**src/rtl/uart_rx_64.sv**
```systemverilog
// 8N1 UART receiver that packs eight consecutive bytes into one 64-bit word
// (first byte in [63:56]) and strobes data_valid when the word is complete.
module uart_rx_64 #(
  parameter int CLK_FREQ     = 50_000_000,
  parameter int BAUD         = 115200,
  parameter int TIMEOUT_BITS = 20
) (
  input  logic        clk,
  input  logic        rst,
  input  logic        rx,
  output logic [63:0] data_out_64,
  output logic        data_valid,
  output logic [2:0]  byte_cnt,
  output logic        frame_err,
  output logic        timeout_err
);

  localparam int CLKS_PER_BIT = CLK_FREQ / BAUD;
  localparam int HALF_BIT     = CLKS_PER_BIT / 2;
  localparam int TO_CYCLES    = TIMEOUT_BITS * CLKS_PER_BIT;
  localparam int CNT_W        = $clog2(TO_CYCLES + 1);

  localparam logic [CNT_W-1:0] BIT_LAST  = CNT_W'(CLKS_PER_BIT - 1);
  localparam logic [CNT_W-1:0] HALF_LAST = CNT_W'(HALF_BIT - 1);
  localparam logic [CNT_W-1:0] TO_LAST   = CNT_W'(TO_CYCLES - 1);

  typedef enum logic [1:0] {IDLE, START, DATA, STOP} state_e;

  state_e           state_q, state_d;
  logic             rx_meta_q, rx_meta_d;
  logic             rx_s_q, rx_s_d;
  logic             rx_prev_q, rx_prev_d;
  logic [CNT_W-1:0] clk_cnt_q, clk_cnt_d;
  logic [CNT_W-1:0] idle_cnt_q, idle_cnt_d;
  logic [2:0]       bit_cnt_q, bit_cnt_d;
  logic [7:0]       shift_q, shift_d;
  logic [63:0]      word_q, word_d;
  logic [2:0]       byte_cnt_q, byte_cnt_d;
  logic [63:0]      data_out_q, data_out_d;
  logic             data_valid_q, data_valid_d;
  logic             frame_err_q, frame_err_d;
  logic             timeout_err_q, timeout_err_d;
  logic             fall;

  always_comb begin
    state_d       = state_q;
    rx_meta_d     = rx;
    rx_s_d        = rx_meta_q;
    rx_prev_d     = rx_s_q;
    clk_cnt_d     = clk_cnt_q;
    idle_cnt_d    = '0;
    bit_cnt_d     = bit_cnt_q;
    shift_d       = shift_q;
    word_d        = word_q;
    byte_cnt_d    = byte_cnt_q;
    data_out_d    = data_out_q;
    data_valid_d  = 1'b0;
    frame_err_d   = 1'b0;
    timeout_err_d = 1'b0;
    fall          = rx_prev_q & ~rx_s_q;

    case (state_q)
      IDLE: begin
        if (byte_cnt_q != 3'd0) begin
          idle_cnt_d = idle_cnt_q + 1'b1;
          if (idle_cnt_q == TO_LAST) begin
            timeout_err_d = 1'b1;
            byte_cnt_d    = 3'd0;
            word_d        = '0;
            idle_cnt_d    = '0;
          end
        end
        // A start edge coinciding with timeout expiry still begins a byte,
        // which then lands in slot 0 of a fresh word.
        if (fall) begin
          idle_cnt_d = '0;
          clk_cnt_d  = '0;
          state_d    = START;
        end
      end
      START: begin
        if (clk_cnt_q == HALF_LAST) begin
          clk_cnt_d = '0;
          bit_cnt_d = 3'd0;
          state_d   = rx_s_q ? IDLE : DATA;
        end else begin
          clk_cnt_d = clk_cnt_q + 1'b1;
        end
      end
      DATA: begin
        if (clk_cnt_q == BIT_LAST) begin
          clk_cnt_d = '0;
          shift_d   = {rx_s_q, shift_q[7:1]};
          bit_cnt_d = bit_cnt_q + 3'd1;
          if (bit_cnt_q == 3'd7) state_d = STOP;
        end else begin
          clk_cnt_d = clk_cnt_q + 1'b1;
        end
      end
      STOP: begin
        if (clk_cnt_q == BIT_LAST) begin
          clk_cnt_d = '0;
          state_d   = IDLE;
          if (rx_s_q) begin
            word_d     = word_q | ({56'd0, shift_q} << {3'd7 - byte_cnt_q, 3'b000});
            byte_cnt_d = byte_cnt_q + 3'd1;
            if (byte_cnt_q == 3'd7) begin
              data_out_d   = word_q | {56'd0, shift_q};
              data_valid_d = 1'b1;
              word_d       = '0;
            end
          end else begin
            frame_err_d = 1'b1;
            byte_cnt_d  = 3'd0;
            word_d      = '0;
          end
        end else begin
          clk_cnt_d = clk_cnt_q + 1'b1;
        end
      end
      default: state_d = IDLE;
    endcase
  end

  always_ff @(posedge clk) begin
    shift_q <= shift_d;
    if (rst) begin
      state_q       <= IDLE;
      rx_meta_q     <= 1'b1;
      rx_s_q        <= 1'b1;
      rx_prev_q     <= 1'b1;
      clk_cnt_q     <= '0;
      idle_cnt_q    <= '0;
      bit_cnt_q     <= 3'd0;
      word_q        <= '0;
      byte_cnt_q    <= 3'd0;
      data_out_q    <= '0;
      data_valid_q  <= 1'b0;
      frame_err_q   <= 1'b0;
      timeout_err_q <= 1'b0;
    end else begin
      state_q       <= state_d;
      rx_meta_q     <= rx_meta_d;
      rx_s_q        <= rx_s_d;
      rx_prev_q     <= rx_prev_d;
      clk_cnt_q     <= clk_cnt_d;
      idle_cnt_q    <= idle_cnt_d;
      bit_cnt_q     <= bit_cnt_d;
      word_q        <= word_d;
      byte_cnt_q    <= byte_cnt_d;
      data_out_q    <= data_out_d;
      data_valid_q  <= data_valid_d;
      frame_err_q   <= frame_err_d;
      timeout_err_q <= timeout_err_d;
    end
  end

  assign data_out_64 = data_out_q;
  assign data_valid  = data_valid_q;
  assign byte_cnt    = byte_cnt_q;
  assign frame_err   = frame_err_q;
  assign timeout_err = timeout_err_q;

endmodule
```
**config.mk**
```make
export PLATFORM = ihp-sg13g2
export DESIGN_NAME = uart_rx_64
export DESIGN_NICKNAME = d
export VERILOG_FILES = /design/src/rtl/uart_rx_64.sv
export SDC_FILE = /design/constraint.sdc
export NUM_CORES = 1
export LEC_CHECK = 0
export ABC_AREA = 1
export BUFFER_PORTS_ARGS = -buffer_cell sg13g2_buf_2
export CAP_MARGIN = 25
export CORE_MARGIN = 30
export CORE_UTILIZATION = 45
export DETAILED_ROUTE_END_ITERATION = 10
export PLACE_DENSITY = 0.71
export SETUP_SLACK_MARGIN = 0.4
export SYNTH_ARGS = -nofsm -noshare
export SYNTH_HDL_FRONTEND = slang
export SYNTH_SLANG_ARGS = --single-unit
export TNS_END_PERCENT = 5
```
**constraint.sdc**
```tcl
create_clock -name clk -period 1.8 [get_ports clk]
set_clock_uncertainty 0.15 [all_clocks]
set_input_delay 0 -clock clk [delete_from_list [all_inputs] [get_ports clk]]
set_output_delay 0 -clock clk [all_outputs]
set_load 0.005 [all_outputs]
```
[After elaboration in Yosys (flattened, before gate mapping)]
Index checks and enable logic that the tools add are counted.
W data, S select, Z words.
Word-level totals
  word-level logic and storage cells: 85
  flip-flop bits (word level): 178
  input bits: 3
  output and inout bits: 70
Cells by class
  shift-type cells: 1
  eq/ne operators: 15
  multiplexer cells: 28
  bitwise logic cells: 8
  reduce and logical (&&, ||, !) cells: 14
  add/sub/neg operators: 5
Operators with widths (number)
  $mux W64: 5
  $pmux W64 S2: 1
  $or A64 B64 Y64: 1
  $or A64 B8 Y64: 1
  $shl A8 B6 Y64: 1
  $mux W14: 3
  $pmux W14 S3: 1
  $add A14 B1 Y14 const B: 2
  $mux W3: 6
  $eq A14 B14 Y1 const B: 1
  $eq A14 B8 Y1 const B: 1
  $eq A14 B9 Y1 const B: 1
  $ne A2 B2 Y1 const B: 7
  $mux W2: 6
  $pmux W3 S2: 2
  $pmux W2 S4: 1
  $reduce_and A4 Y1: 2
  $add A3 B1 Y3 const B: 2
  $eq A3 B3 Y1 const B: 2
  $reduce_or A3 Y1: 2
  $not A1 Y1: 5
  $reduce_and A5 Y1: 1
  $reduce_or A5 Y1: 1
  $eq A2 B2 Y1 const B: 2
  11 further kinds: 14

[Logic depth before layout (Yosys ltp)]
Gate-level depths: netlist (run 1).
  depth in word-level cells: 7
  depth in mapped cells: 13
  gate-level depth less buffers: 10

[Worst setup path before layout (run 1)]
Ideal clock, no wire load.
  path kind: register -> register
  start: register clk_cnt_q[4]
  end: register word_q[30]
  required time: 1521 ps
  library setup time: 129 ps
  stages on the path, launching flop included: 11
  data arrival time: 1042 ps
  clock period less this slack: 1321 ps
  setup slack: 479 ps
  path buffers: 1
  cell sequence: dfrbpq_1 nand2_2 nor2_2 nand2_2 nor2_2 nor2b_2 nor3_2 nand2_2 buf_8 nand2_2 a21oi_2
Between the ends
  word-level cells in the longest chain between the ends: 3
RTL lines
  from (decl): line 33  | logic [CNT_W-1:0] clk_cnt_q, clk_cnt_d;
  from (signal assigned): line 146  | clk_cnt_q <= clk_cnt_d;
  $eq A14 B9 Y1: line 101  | if (clk_cnt_q == BIT_LAST) begin
  $ne A2 B2 Y1 (no source line)
  $reduce_and A4 Y1 (no source line)
  to (signal assigned): line 149  | word_q <= word_d;
  to (decl): line 37  | logic [63:0] word_q, word_d;
No other way between the ends.
A chain may end at the register's enable or synchronous reset.

[Final worst setup path (run 1)]
  start: register clk_cnt_q[6]
  end: register data_out_q[10] (netlist: data_out_64[10])
Between the ends
  word-level cells in the longest chain between the ends: 2
RTL lines
  $eq A14 B9 Y1: line 101
  $reduce_and A4 Y1 (no source line)
  to (signal assigned): line 151  | data_out_q <= data_out_d;
  to (decl): line 39  | logic [63:0] data_out_q, data_out_d;
No other way between the ends.

==> reports/metrics.cfg, run 1 <==
[final_layout]
nFillCells=1738
design_area_mm2=0.0195
n_antenna_cell=0
drive_above_1_share_pct=19.7
fin_nets=1308
final_common_cell=tiehi
area_growth_pct=30.0
final_cells=1317
layout_common_cells=tiehi (178), dfrbpq_1 (153), a21oi_1 (142)
final_util_pct=59.0

[logic_synthesis]
syn-cell-area_mm2=0.0150
synth_area_leaders=dfrbpq_1 (58%), a21oi_1 (8.7%), nand3_1 (5.3%), o21ai_1 (5.0%), inv_1 (4.4%)
yosysTopAreaCellShare_pct=58.2
synth.distinct_cells=31
yosysWarningCount=1
ys_ff_latch=178
syn_area_per_cell_um2=16.5
seq_area_frac_synth_pct=58.2
syn_inst=908
synth_top_area_cell=dfrbpq_1

[timing]
fin_crit_ns=1.44
drv_fanout=1
finalSetupTns_ns=0
clock.fmax_mhz=695
rsz0062_at_grt=yes
worstMarginPinSlew_ns=0.338
hold_viol_final=0
maxSlewHeadroom_pct=86.5
finalMaxSlewViolations=0
setup_viol=0
finalCritPeriodShare_pct=79.9

[clock_tree]
clock_latency_ns=0.37
cts.reportedPaths.clkPinSlew_ns=0.03
cts_inserted_buffers=49
root_buffer=buf_8
cts_tree=done
clockBufferDepth=3
htreeDepth=5
cts.sinks=178

[place]
dp_cells=1192
gp_congestion=0.499
dpl_cell_area_mm2=0.0170
io_buffers=72
hpwl_um=21700

[die]
die-height_um=242
taps=0
num_rows=48
initial_utilization_pct=45.4
die_width_um=242
fp.dieArea_mm2=0.0588
coreArea_mm2=0.0330
ios=73

[power]
power.switching_mw=1.60
swShare_pct=16.4
cellPowerDensity_mw_per_mm2=501
pwr-share-comb_pct=4.1
leakage_nw=959
ir_worst_vdd_v=0.0140
power_frac_seq_pct=55.3
clockPowerShare_pct=40.6
power_mw=9.75
internal_power_mw=8.15

[detailed_routing]
wl_metal2_um=15600
wire_per_inst_um=22.4
postRouteAntennaNets=0
drt_iter0_markers=364
wl_um=29500
wl_metal3_um=13200
num_vias=7042
drcViolationCount=0
vias_per_cell=5.35
route.metal4.wl_um=710
first_pass_iters=5

[setup_path]
cp-end-kind=flip-flop
required_ns=1.90
crit_fanout=8
crit_slowest_cell=dfrbpq_2
path_cells=inv_4 -> nand3_1 -> nor3_2 -> nand2_2 -> nor2b_2 -> buf_8 -> buf_8 -> buf_2 -> o21ai_1 -> a21oi_1
crit_top_cell=buf_8
slowest_delay_ns=0.20
r2r_cells=10
critPathArrivalTime_ns=1.53
critical_path_class=flip-flop to flip-flop
crit_path_start_kind=flip-flop

[min_path]
hold_depth=3
hp-class=input port to flip-flop

[grt]
grt_use_total_pct=6.62
grt_first_pass_wirelength_um=45600
grt_pass1_vias=7151
grt_antenna_before_repair=0
grt_overflow=0
grt_start_max_net_pins=17

[outcome]
violations=max-fanout violations
status=finished, violations left

[flow_run]
maxCapViolCount=0

==> critical path, delay by kind of cell, from the launching register on <==
kind / cells / cell delay [ns]
DFF: 1 / 0.20
AOI/OAI and AO/OA: 2 / 0.15
and+or+nand+nor: 4 / 0.45
buffers and inverters: 4 / 0.36
==> flip-flops by register name, indices dropped and copies added (netlist names) <==
| name | cells |
|---|---|
| rx_prev_q | 1 |
| idle_cnt_q | 14 |
| rx_meta_q | 1 |
| data_valid | 1 |
| bit_cnt_q | 3 |
| clk_cnt_q | 14 |
| data_out_64 | 64 |
| state_q | 2 |
| shift_q | 8 |
| frame_err | 1 |
| byte_cnt | 3 |
| timeout_err | 1 |
| rx_prev_d | 1 |
| word_q | 64 |
==> area by class of cell <==
class                   instances  area (µm²)  area share [%]
clock inverters                14        76.2           0.391
repair buffers                218        2020            10.4
multi-input cells             554        5060            26.0
flip-flops and latches        178        8770            45.0
tie cells                     178        1290            6.64
inverters                     126         740            3.80
clock buffers                  49        1500            7.73
==> power by group through the flow <==
stage	clock network [mW]	registers, mW	logic, mW
2_1_floorplan	0	5.43	0.320
3_3_place_gp	0	5.44	0.346
3_5_place_dp	0	5.43	0.345
4_1_cts	3.99	5.39	0.357
5_1_grt	4.17	5.39	0.441
6_report	3.96	5.40	0.398
==> per-stage QoR <==
stage	hold slack, ns	setup slack [ns]
2_1_floorplan	-0.0532	0.479
3_3_place_gp	0.0176	0.175
3_5_place_dp	0.0219	0.110
4_1_cts	0.0237	0.352
5_1_grt	0.0407	0.275
6_report	0.0332	0.362
==> cells in the mapped netlist <==
library cell / number
buf_1: 15
inv_2: 4
nor2_2: 8
and2_1: 3
nor2b_2: 2
and3_1: 1
buf_8: 13
inv_4: 2
buf_2: 18
nand2_2: 19
xnor2_1: 3
a21oi_2: 10
nand2b_1: 3
o21ai_1: 83
a21oi_1: 143
nor2_1: 70
buf_4: 2
nor2b_1: 7
nor3_1: 26
nand4_1: 5
nor4_1: 2
xor2_1: 1
a22oi_1: 1
nand3_1: 88
nand3b_1: 1
inv_1: 120
nor3_2: 1
dlygate4sd2_1: 1
dfrbpq_1: 178
tiehi: 1
nand2_1: 77
==> per-layer routing <==
metal,global-route usage [%],vias up,part of all wire [%]
Metal2,16.2,3113,53
Metal3,10.8,151,45
Metal5,0,-,0.024
Metal1,-,3773,-
Metal4,0.0297,5,2.4
==> repair_timing <==
action	in CTS	in global routing
pin swaps	13	26
gates cloned	0	0
setup buffers	21	39
hold buffers	2	0
resized for setup	55	49
setup endpoints to repair	145	158
endpoints found under the hold margin	29	0
==> worst paths after layout <==
path	endpoint	from	slack, ns
setup reg to reg	data_out_64[10]	clk_cnt_q[6]	0.36
hold / removal	rx_meta_q	rx	0.03
hold reg to reg	idle_cnt_q[0]	idle_cnt_q[0]	0.12
setup / recovery	data_out_64[10]	clk_cnt_q[6]	0.36
==> kinds of logic (layout without fill, tap and decap cells) <==
kind of cell | count (synthesis) | in the layout | share of synthesized area [%]
DFF | 178 | 178 | 58.2
xor gates and xnor gates | 4 | 4 | 0.388
buffers and inverters | 175 | 407 | 8.86
other | 1 | 178 | 0.0485
AOI/OAI and AO/OA | 237 | 237 | 14.7
and+or+nand+nor | 313 | 313 | 17.7
(Power assumes the default switching activity.)
==> run 2: changes to the inputs <==
--- a/config.mk
+++ b/config.mk
@@ -11,7 +11,7 @@
 export CORE_MARGIN = 30
 export CORE_UTILIZATION = 45
 export DETAILED_ROUTE_END_ITERATION = 10
-export PLACE_DENSITY = 0.71
+export PLACE_DENSITY = 0.73
 export SETUP_SLACK_MARGIN = 0.4
 export SYNTH_ARGS = -nofsm -noshare
 export SYNTH_HDL_FRONTEND = slang
==> constraint.sdc (replaced) <==
create_clock -name clk -period 1.2 [get_ports clk]
set_clock_uncertainty 0.15 [all_clocks]
set_input_delay 0 -clock clk [delete_from_list [all_inputs] [get_ports clk]]
set_output_delay 0 -clock clk [all_outputs]
set_load 0.005 [all_outputs]
==> run 2 against run 1 <==
Against the previous run: the flow finishes with violations (max-fanout violations, negative setup slack); register-to-register slack worse by 0.67 ns; sequential power rose by 50%; highest routed layer unchanged; clock-buffer cell count did not move; worst hold slack better by 0.0025 ns; critical endpoint is now data_out_64[35]; setup slack worse by 0.67 ns.
==> reports/metrics.cfg, run 2 (synthesis gave the netlist of run 1 again) <==
[final_layout]
final_common_cell=tiehi  ; unchanged
n_antenna_cell=0  ; unchanged
layout_common_cells=tiehi (178), a21oi_1 (140), inv_1 (129), dfrbpq_1 (129), buf_1 (120)  ; was tiehi (178), dfrbpq_1 (153), a21oi_1 (142)
area_growth_pct=43.2  ; was 30.0%
drive_above_1_share_pct=26.9  ; was 19.7%
fin_nets=1376  ; was 1308

[die]
num_rows=48  ; unchanged
coreArea_mm2=0.0330  ; unchanged
initial_utilization_pct=45.4  ; unchanged
taps=0  ; unchanged
die-height_um=242  ; unchanged
fp.dieArea_mm2=0.0588  ; unchanged
die_width_um=242  ; unchanged
ios=73  ; unchanged

[grt]
grt_pass1_vias=7510  ; was 7151
grtUsagemetal2_pct=17.4  ; was 16.2%
grt_first_pass_wirelength_um=48500  ; was 45600 µm
grt_antenna_before_repair=0  ; unchanged
busiest_layer=Metal2  ; unchanged
metal4_usage_pct=0.156  ; was 0.0297%
grt_use_total_pct=7.02  ; was 6.62%
grt_overflow=0  ; unchanged
grt_start_max_net_pins=17  ; unchanged
grtUsagemetal3_pct=11.2  ; was 10.8%

[power]
clockPowerShare_pct=39.8  ; was 40.6%
swShare_pct=16.5  ; was 16.4%
power_frac_seq_pct=54.3  ; was 55.3%
ir_worst_vdd_v=0.0280  ; was 0.0140 V
power.switching_mw=2.47  ; was 1.60 mW
pwr-share-comb_pct=5.9  ; was 4.1%
cellPowerDensity_mw_per_mm2=695  ; was 501 mW/mm²
leakage_nw=903  ; was 959 nW
internal_power_mw=12.4  ; was 8.15 mW

[setup_path]
crit_family=simple AND/OR/NAND/NOR gates  ; unchanged
crit_path_start_kind=flip-flop  ; unchanged
critPathBufInv=4  ; unchanged
path_cells=nor2_2 -> nand3_1 -> nor2b_1 -> buf_2 -> nand2_2 -> nor2b_2 -> buf_8 -> buf_8 -> buf_8 -> o21ai_1 -> a21oi_1  ; was inv_4 -> nand3_1 -> nor3_2 -> nand2_2 -> nor2b_2 -> buf_8 -> buf_8 -> buf_2 -> o21ai_1 -> a21oi_1
ff2ff_setup_slack_ns=-0.30  ; was 0.36 ns
cp.depth=11  ; was 10
crit_slowest_cell=dfrbpq_2  ; unchanged
critPathArrivalTime_ns=1.60  ; was 1.53 ns
required_ns=1.30  ; was 1.90 ns
critical_path_class=flip-flop to flip-flop  ; unchanged
worstReg2RegStart=clk_cnt_q[11]  ; was clk_cnt_q[6]
slowest_delay_ns=0.18  ; was 0.20 ns
crit_fanout=8  ; unchanged
crit_top_cell=buf_8  ; unchanged
reg2reg_to=data_out_64[35]  ; was data_out_64[10]
r2r_cells=11  ; was 10
cp-end-kind=flip-flop  ; unchanged

[place]
gp_congestion=0.502  ; was 0.499
io_buffers=72  ; unchanged
dp_slack_ns=-0.364  ; was 0.110 ns
hpwl_um=23200  ; was 21700 µm

[timing]
rsz0062_at_grt=yes  ; unchanged
worstMarginPinSlew_ns=0.294  ; was 0.338 ns
finalSetupTns_ns=-33.69  ; was 0 ns
drv_fanout=1  ; unchanged
hold_viol_final=0  ; unchanged
fin_crit_ns=1.50  ; was 1.44 ns
clock.fmax_mhz=665  ; was 695 MHz
setup_viol=162  ; was 0
holdWs_ns=0.0357  ; was 0.0332 ns
finalMaxSlewViolations=0  ; unchanged
setup_ws_ns=-0.304  ; was 0.362 ns
maxSlewHeadroom_pct=88.3  ; was 86.5%
finalCritPeriodShare_pct=125  ; was 79.9%

[outcome]
status=finished, violations left  ; unchanged
violations=max-fanout violations, negative setup slack  ; was max-fanout violations

[detailed_routing]
postRouteAntennaNets=0  ; unchanged
num_vias=7306  ; was 7042
first_pass_iters=5  ; unchanged
drt_iter0_markers=411  ; was 364
wl_um=31600  ; was 29500 µm
drcViolationCount=0  ; unchanged
wire_per_inst_um=22.8  ; was 22.4 µm
vias_per_cell=5.28  ; was 5.35

[min_path]
hp-class=input port to flip-flop  ; unchanged
holdPathEnd=rx_meta_q  ; unchanged
hp-start=rx  ; unchanged
hold_depth=3  ; unchanged

[clock_tree]
cts_tree=done  ; unchanged
cts.reportedPaths.clkPinSlew_ns=0.03  ; about the same
htreeDepth=5  ; unchanged
clockBufferDepth=3  ; unchanged
cts.sinks=178  ; unchanged
cts_inserted_buffers=49  ; unchanged
clock_latency_ns=0.37  ; about the same
root_buffer=buf_8  ; unchanged

[flow_run]
maxCapViolCount=0  ; unchanged

==> run 2: changes by cell type in the layout (fill, tap and decap cells not counted), moves of 5 or more <==
| cell | before | now |
|---|---|---|
| dfrbpq_2 | 25 | 49 |
| buf_1 | 115 | 120 |
| dfrbpq_1 | 153 | 129 |
| buf_16 | 18 | 28 |
| buf_2 | 85 | 80 |
| nor3_2 | 7 | 19 |
| nor2_1 | 63 | 57 |
| nor3_1 | 20 | 8 |
| nor2_2 | 15 | 21 |
| nand2_2 | 35 | 41 |
| buf_8 | 43 | 100 |
| nand2_1 | 61 | 55 |
==> run 2: per-layer routing <==
layer   vias up  part of all wire, %  wire length, µm
Metal5        -                 0.11               36
Metal4        8                  2.8              886
Metal3      176                   42            13400
Metal2     3203                   55            17300
Metal1     3919                    -                -
==> run 2: worst min-delay path, stage by stage <==
cell           delay (ns)
dlygate4sd3_1        0.36
buf_2                0.08
nand2b_1             0.06
==> run 2: final cells by class <==
| class | count | area [µm²] |
|---|---|---|
| Clock buffer | 49 | 1500 |
| Clock inverter | 14 | 76.2 |
| Fill cell | 1557 | 11600 |
| Inverter | 126 | 731 |
| Multi-Input combinational cell | 554 | 5210 |
| Sequential cell | 178 | 8810 |
| Tie cell | 178 | 1290 |
| Timing Repair Buffer | 286 | 3830 |
==> run 2: worst max-delay path by stage <==
| stage | startpoint | endpoint | slack (ns) |
|---|---|---|---|
| finish | clk_cnt_q[11] | data_out_64[35] | -0.30 |
| global route | clk_cnt_q[11] | data_out_64[12] | -0.41 |
| CTS | clk_cnt_q[10] | data_out_64[17] | -0.22 |
| detailed placement | byte_cnt[1] | data_out_64[50] | -0.36 |
| global placement | byte_cnt[1] | data_out_64[47] | -0.32 |
| floorplan | clk_cnt_q[0] | word_q[30] | -0.12 |
==> run 2: power by group through the flow <==
stage | Combinational (mW) | Sequential, mW | Clock (mW)
floorplan | 0.482 | 8.15 | 0
global placement | 0.657 | 8.15 | 0
detailed placement | 0.656 | 8.15 | 0
CTS | 0.790 | 8.08 | 5.96
global route | 0.948 | 8.09 | 6.25
finish | 0.884 | 8.09 | 5.93
==> run 2: stage by stage <==
| stage | util [%] | cell area (µm²) | cells | power [mW] |
|---|---|---|---|---|
| 2_1_floorplan | - | 16300 | 1085 | 8.63 |
| 3_3_place_gp | 55.4 | 18300 | 1304 | 8.80 |
| 3_5_place_dp | 55.4 | 18300 | 1304 | 8.81 |
| 4_1_cts | 62.0 | 20500 | 1377 | 14.8 |
| 5_1_grt | 65.0 | 21400 | 1385 | 15.3 |
| 6_report | 65.0 | 21400 | 1385 | 14.9 |
==> run 2: repair_timing <==
item	in CTS	in global routing
pin swaps	13	23
cloned	0	0
endpoints found under the hold margin	67	0
endpoints found under the setup margin	242	248
hold buffers	3	0
setup buffers	7	8
gates resized for setup	91	131
==> run 3: changes to the inputs <==
--- a/config.mk
+++ b/config.mk
@@ -9,9 +9,9 @@
 export BUFFER_PORTS_ARGS = -buffer_cell sg13g2_buf_2
 export CAP_MARGIN = 25
 export CORE_MARGIN = 30
-export CORE_UTILIZATION = 45
+export CORE_UTILIZATION = 53
 export DETAILED_ROUTE_END_ITERATION = 10
-export PLACE_DENSITY = 0.73
+export PLACE_DENSITY = 0.84
 export SETUP_SLACK_MARGIN = 0.4
 export SYNTH_ARGS = -nofsm -noshare
 export SYNTH_HDL_FRONTEND = slang
==> run 3 against run 2 <==
Against the previous run: the flow finishes with violations (negative hold slack, max-fanout violations, negative setup slack); global-route usage is 1.6 points higher; clock power is 3% higher; total power is 1.3% higher; largest cell class unchanged; sequential power hardly changed; highest routed layer unchanged; first-iteration DRC count is 100% higher; maximum frequency is 7.2% lower.
==> reports/metrics.cfg, run 3 (synthesis gave the netlist of run 1 again) <==
[outcome]
status=finished, violations left  ; unchanged
violations=negative hold slack, max-fanout violations, negative setup slack  ; was max-fanout violations, negative setup slack

[grt]
grt_use_total_pct=8.67  ; was 7.02%
grt_overflow=0  ; unchanged
grt_start_max_net_pins=17  ; unchanged
grt_first_pass_wirelength_um=51900  ; was 48500 µm
grt_antenna_before_repair=0  ; unchanged
grt_pass1_vias=7696  ; was 7510

[final_layout]
n_antenna_cell=0  ; unchanged
drive_above_1_share_pct=28.2  ; was 26.9%
nFillCells=963  ; was 1557
fin_nets=1396  ; was 1376
multiInputGateArea_mm2=0.00531  ; was 0.00521 mm²
final_common_cell=tiehi  ; unchanged
area_growth_pct=43.7  ; was 43.2%
final_util_pct=77.2  ; was 65.0%
layout_common_cells=tiehi (178), buf_1 (144), inv_1 (127)  ; was tiehi (178), a21oi_1 (140), inv_1 (129), dfrbpq_1 (129), buf_1 (120)
ff_latch_area_mm2=0.00882  ; was 0.00881 mm²

[timing]
finalSetupTns_ns=-43.68  ; was -33.69 ns
hold_viol_final=18  ; was 0
setup_viol=164  ; was 162
worstMarginPinSlew_ns=0.268  ; was 0.294 ns
clock.fmax_mhz=617  ; was 665 MHz
setup_ws_ns=-0.420  ; was -0.304 ns
fin_crit_ns=1.62  ; was 1.50 ns
finalCritPeriodShare_pct=135  ; was 125%
rsz0062_at_grt=yes  ; unchanged
maxSlewHeadroom_pct=89.3  ; was 88.3%
drv_fanout=1  ; unchanged
holdWs_ns=-0.243  ; was 0.0357 ns
finalMaxSlewViolations=0  ; unchanged

[die]
ios=73  ; unchanged
num_rows=44  ; was 48
fp.dieArea_mm2=0.0520  ; was 0.0588 mm²
die_width_um=228  ; was 242 µm
coreArea_mm2=0.0279  ; was 0.0330 mm²
taps=0  ; unchanged
initial_utilization_pct=53.7  ; was 45.4%
die-height_um=228  ; was 242 µm

[place]
hpwl_um=23200  ; about the same
gp_congestion=0.497  ; was 0.502
io_buffers=72  ; unchanged

[power]
cellPowerDensity_mw_per_mm2=702  ; was 695 mW/mm²
leakage_nw=609  ; was 903 nW
power_mw=15.1  ; was 14.9 mW
ir_worst_vdd_v=0.0139  ; was 0.0280 V

[min_path]
hp-class=input port to flip-flop  ; unchanged

[detailed_routing]
num_vias=8552  ; was 7306
wl_metal2_um=19700  ; was 17300 µm
wl_metal3_um=15600  ; was 13400 µm
postRouteAntennaNets=0  ; unchanged
route.metal4.wl_um=5220  ; was 886 µm
drt_iter0_markers=832  ; was 411
first_pass_iters=5  ; unchanged
wire_per_inst_um=28.9  ; was 22.8 µm
wl_um=40700  ; was 31600 µm
vias_per_cell=6.08  ; was 5.28
drcViolationCount=0  ; unchanged

[clock_tree]
cts_inserted_buffers=49  ; unchanged
cts.sinks=178  ; unchanged
clock_latency_ns=0.38  ; was 0.37 ns
htreeDepth=5  ; unchanged
cts.reportedPaths.clkPinSlew_ns=0.03  ; about the same
clockBufferDepth=3  ; unchanged
root_buffer=buf_8  ; unchanged
cts_tree=done  ; unchanged

[setup_path]
required_ns=1.30  ; about the same
critPathArrivalTime_ns=1.72  ; was 1.60 ns
crit_path_start_kind=flip-flop  ; unchanged
crit_fanout=7  ; was 8
critical_path_class=flip-flop to flip-flop  ; unchanged
cp-end-kind=flip-flop  ; unchanged

[flow_run]
maxCapViolCount=0  ; unchanged

## run 3: where the power goes
| group | internal, mW | total, mW | switching (mW) |
|---|---|---|---|
| combinational | 0.327 | 0.920 | 0.593 |
| sequential | 8.07 | 8.09 | 0.0158 |
| clock | 4.00 | 6.09 | 2.09 |
| total | 12.4 | 15.1 | 2.69 |
## run 3: worst paths after layout
| path | start | end | slack [ns] | depth (start not counted) |
|---|---|---|---|---|
| worst min-delay path | rst | word_q[26] | -0.24 | 3 |
| worst max-delay path | clk_cnt_q[7] | data_out_64[12] | -0.42 | 10 |
| worst min register to register | rx_meta_q | rx_prev_d | 0.11 | 1 |
| worst max register to register | clk_cnt_q[7] | data_out_64[12] | -0.42 | 10 |
## run 3: stage by stage
stage	std cells	worst slack [ns]	cell area, µm²
floorplan	1085	-0.117	16300
global placement	1317	-0.297	18200
detailed placement	1319	-0.419	18200
CTS	1397	-0.245	20400
global route	1406	-0.500	21500
finish	1406	-0.420	21500
## run 3: per-layer routing
layer / GRT usage (%) / share of wire (%)
Metal4: 0.296 / 13
Metal3: 13.1 / 38
Metal5: 0 / 0.37
Metal2: 22.3 / 48
## run 3: area by class of cell
class | instances | area share [%]
clock buffers | 50 | 7.03
clock inverters | 14 | 0.354
inverters | 126 | 3.35
multi-input cells | 554 | 24.7
flip-flops and latches | 178 | 41.0
tie cells | 178 | 6.01
repair buffers | 306 | 17.6
## run 3: repair_timing
| action | CTS | global route |
|---|---|---|
| endpoints found under the hold margin | 42 | 24 |
| endpoints found under the setup margin | 242 | 248 |
| pin swaps | 10 | 16 |
| gates resized for setup | 92 | 145 |
| hold buffers | 3 | 2 |
| setup buffers | 11 | 7 |
## run 3: critical path: stages, from the launching register on
cell and delay (ns):
dfrbpq_1 0.18, inv_1 0.05, nor3_1 0.10, nor2b_2 0.20
nand2_2 0.11, nor2b_2 0.11, buf_2 0.14, buf_8 0.10
buf_2 0.11, o21ai_1 0.13, a21oi_2 0.11
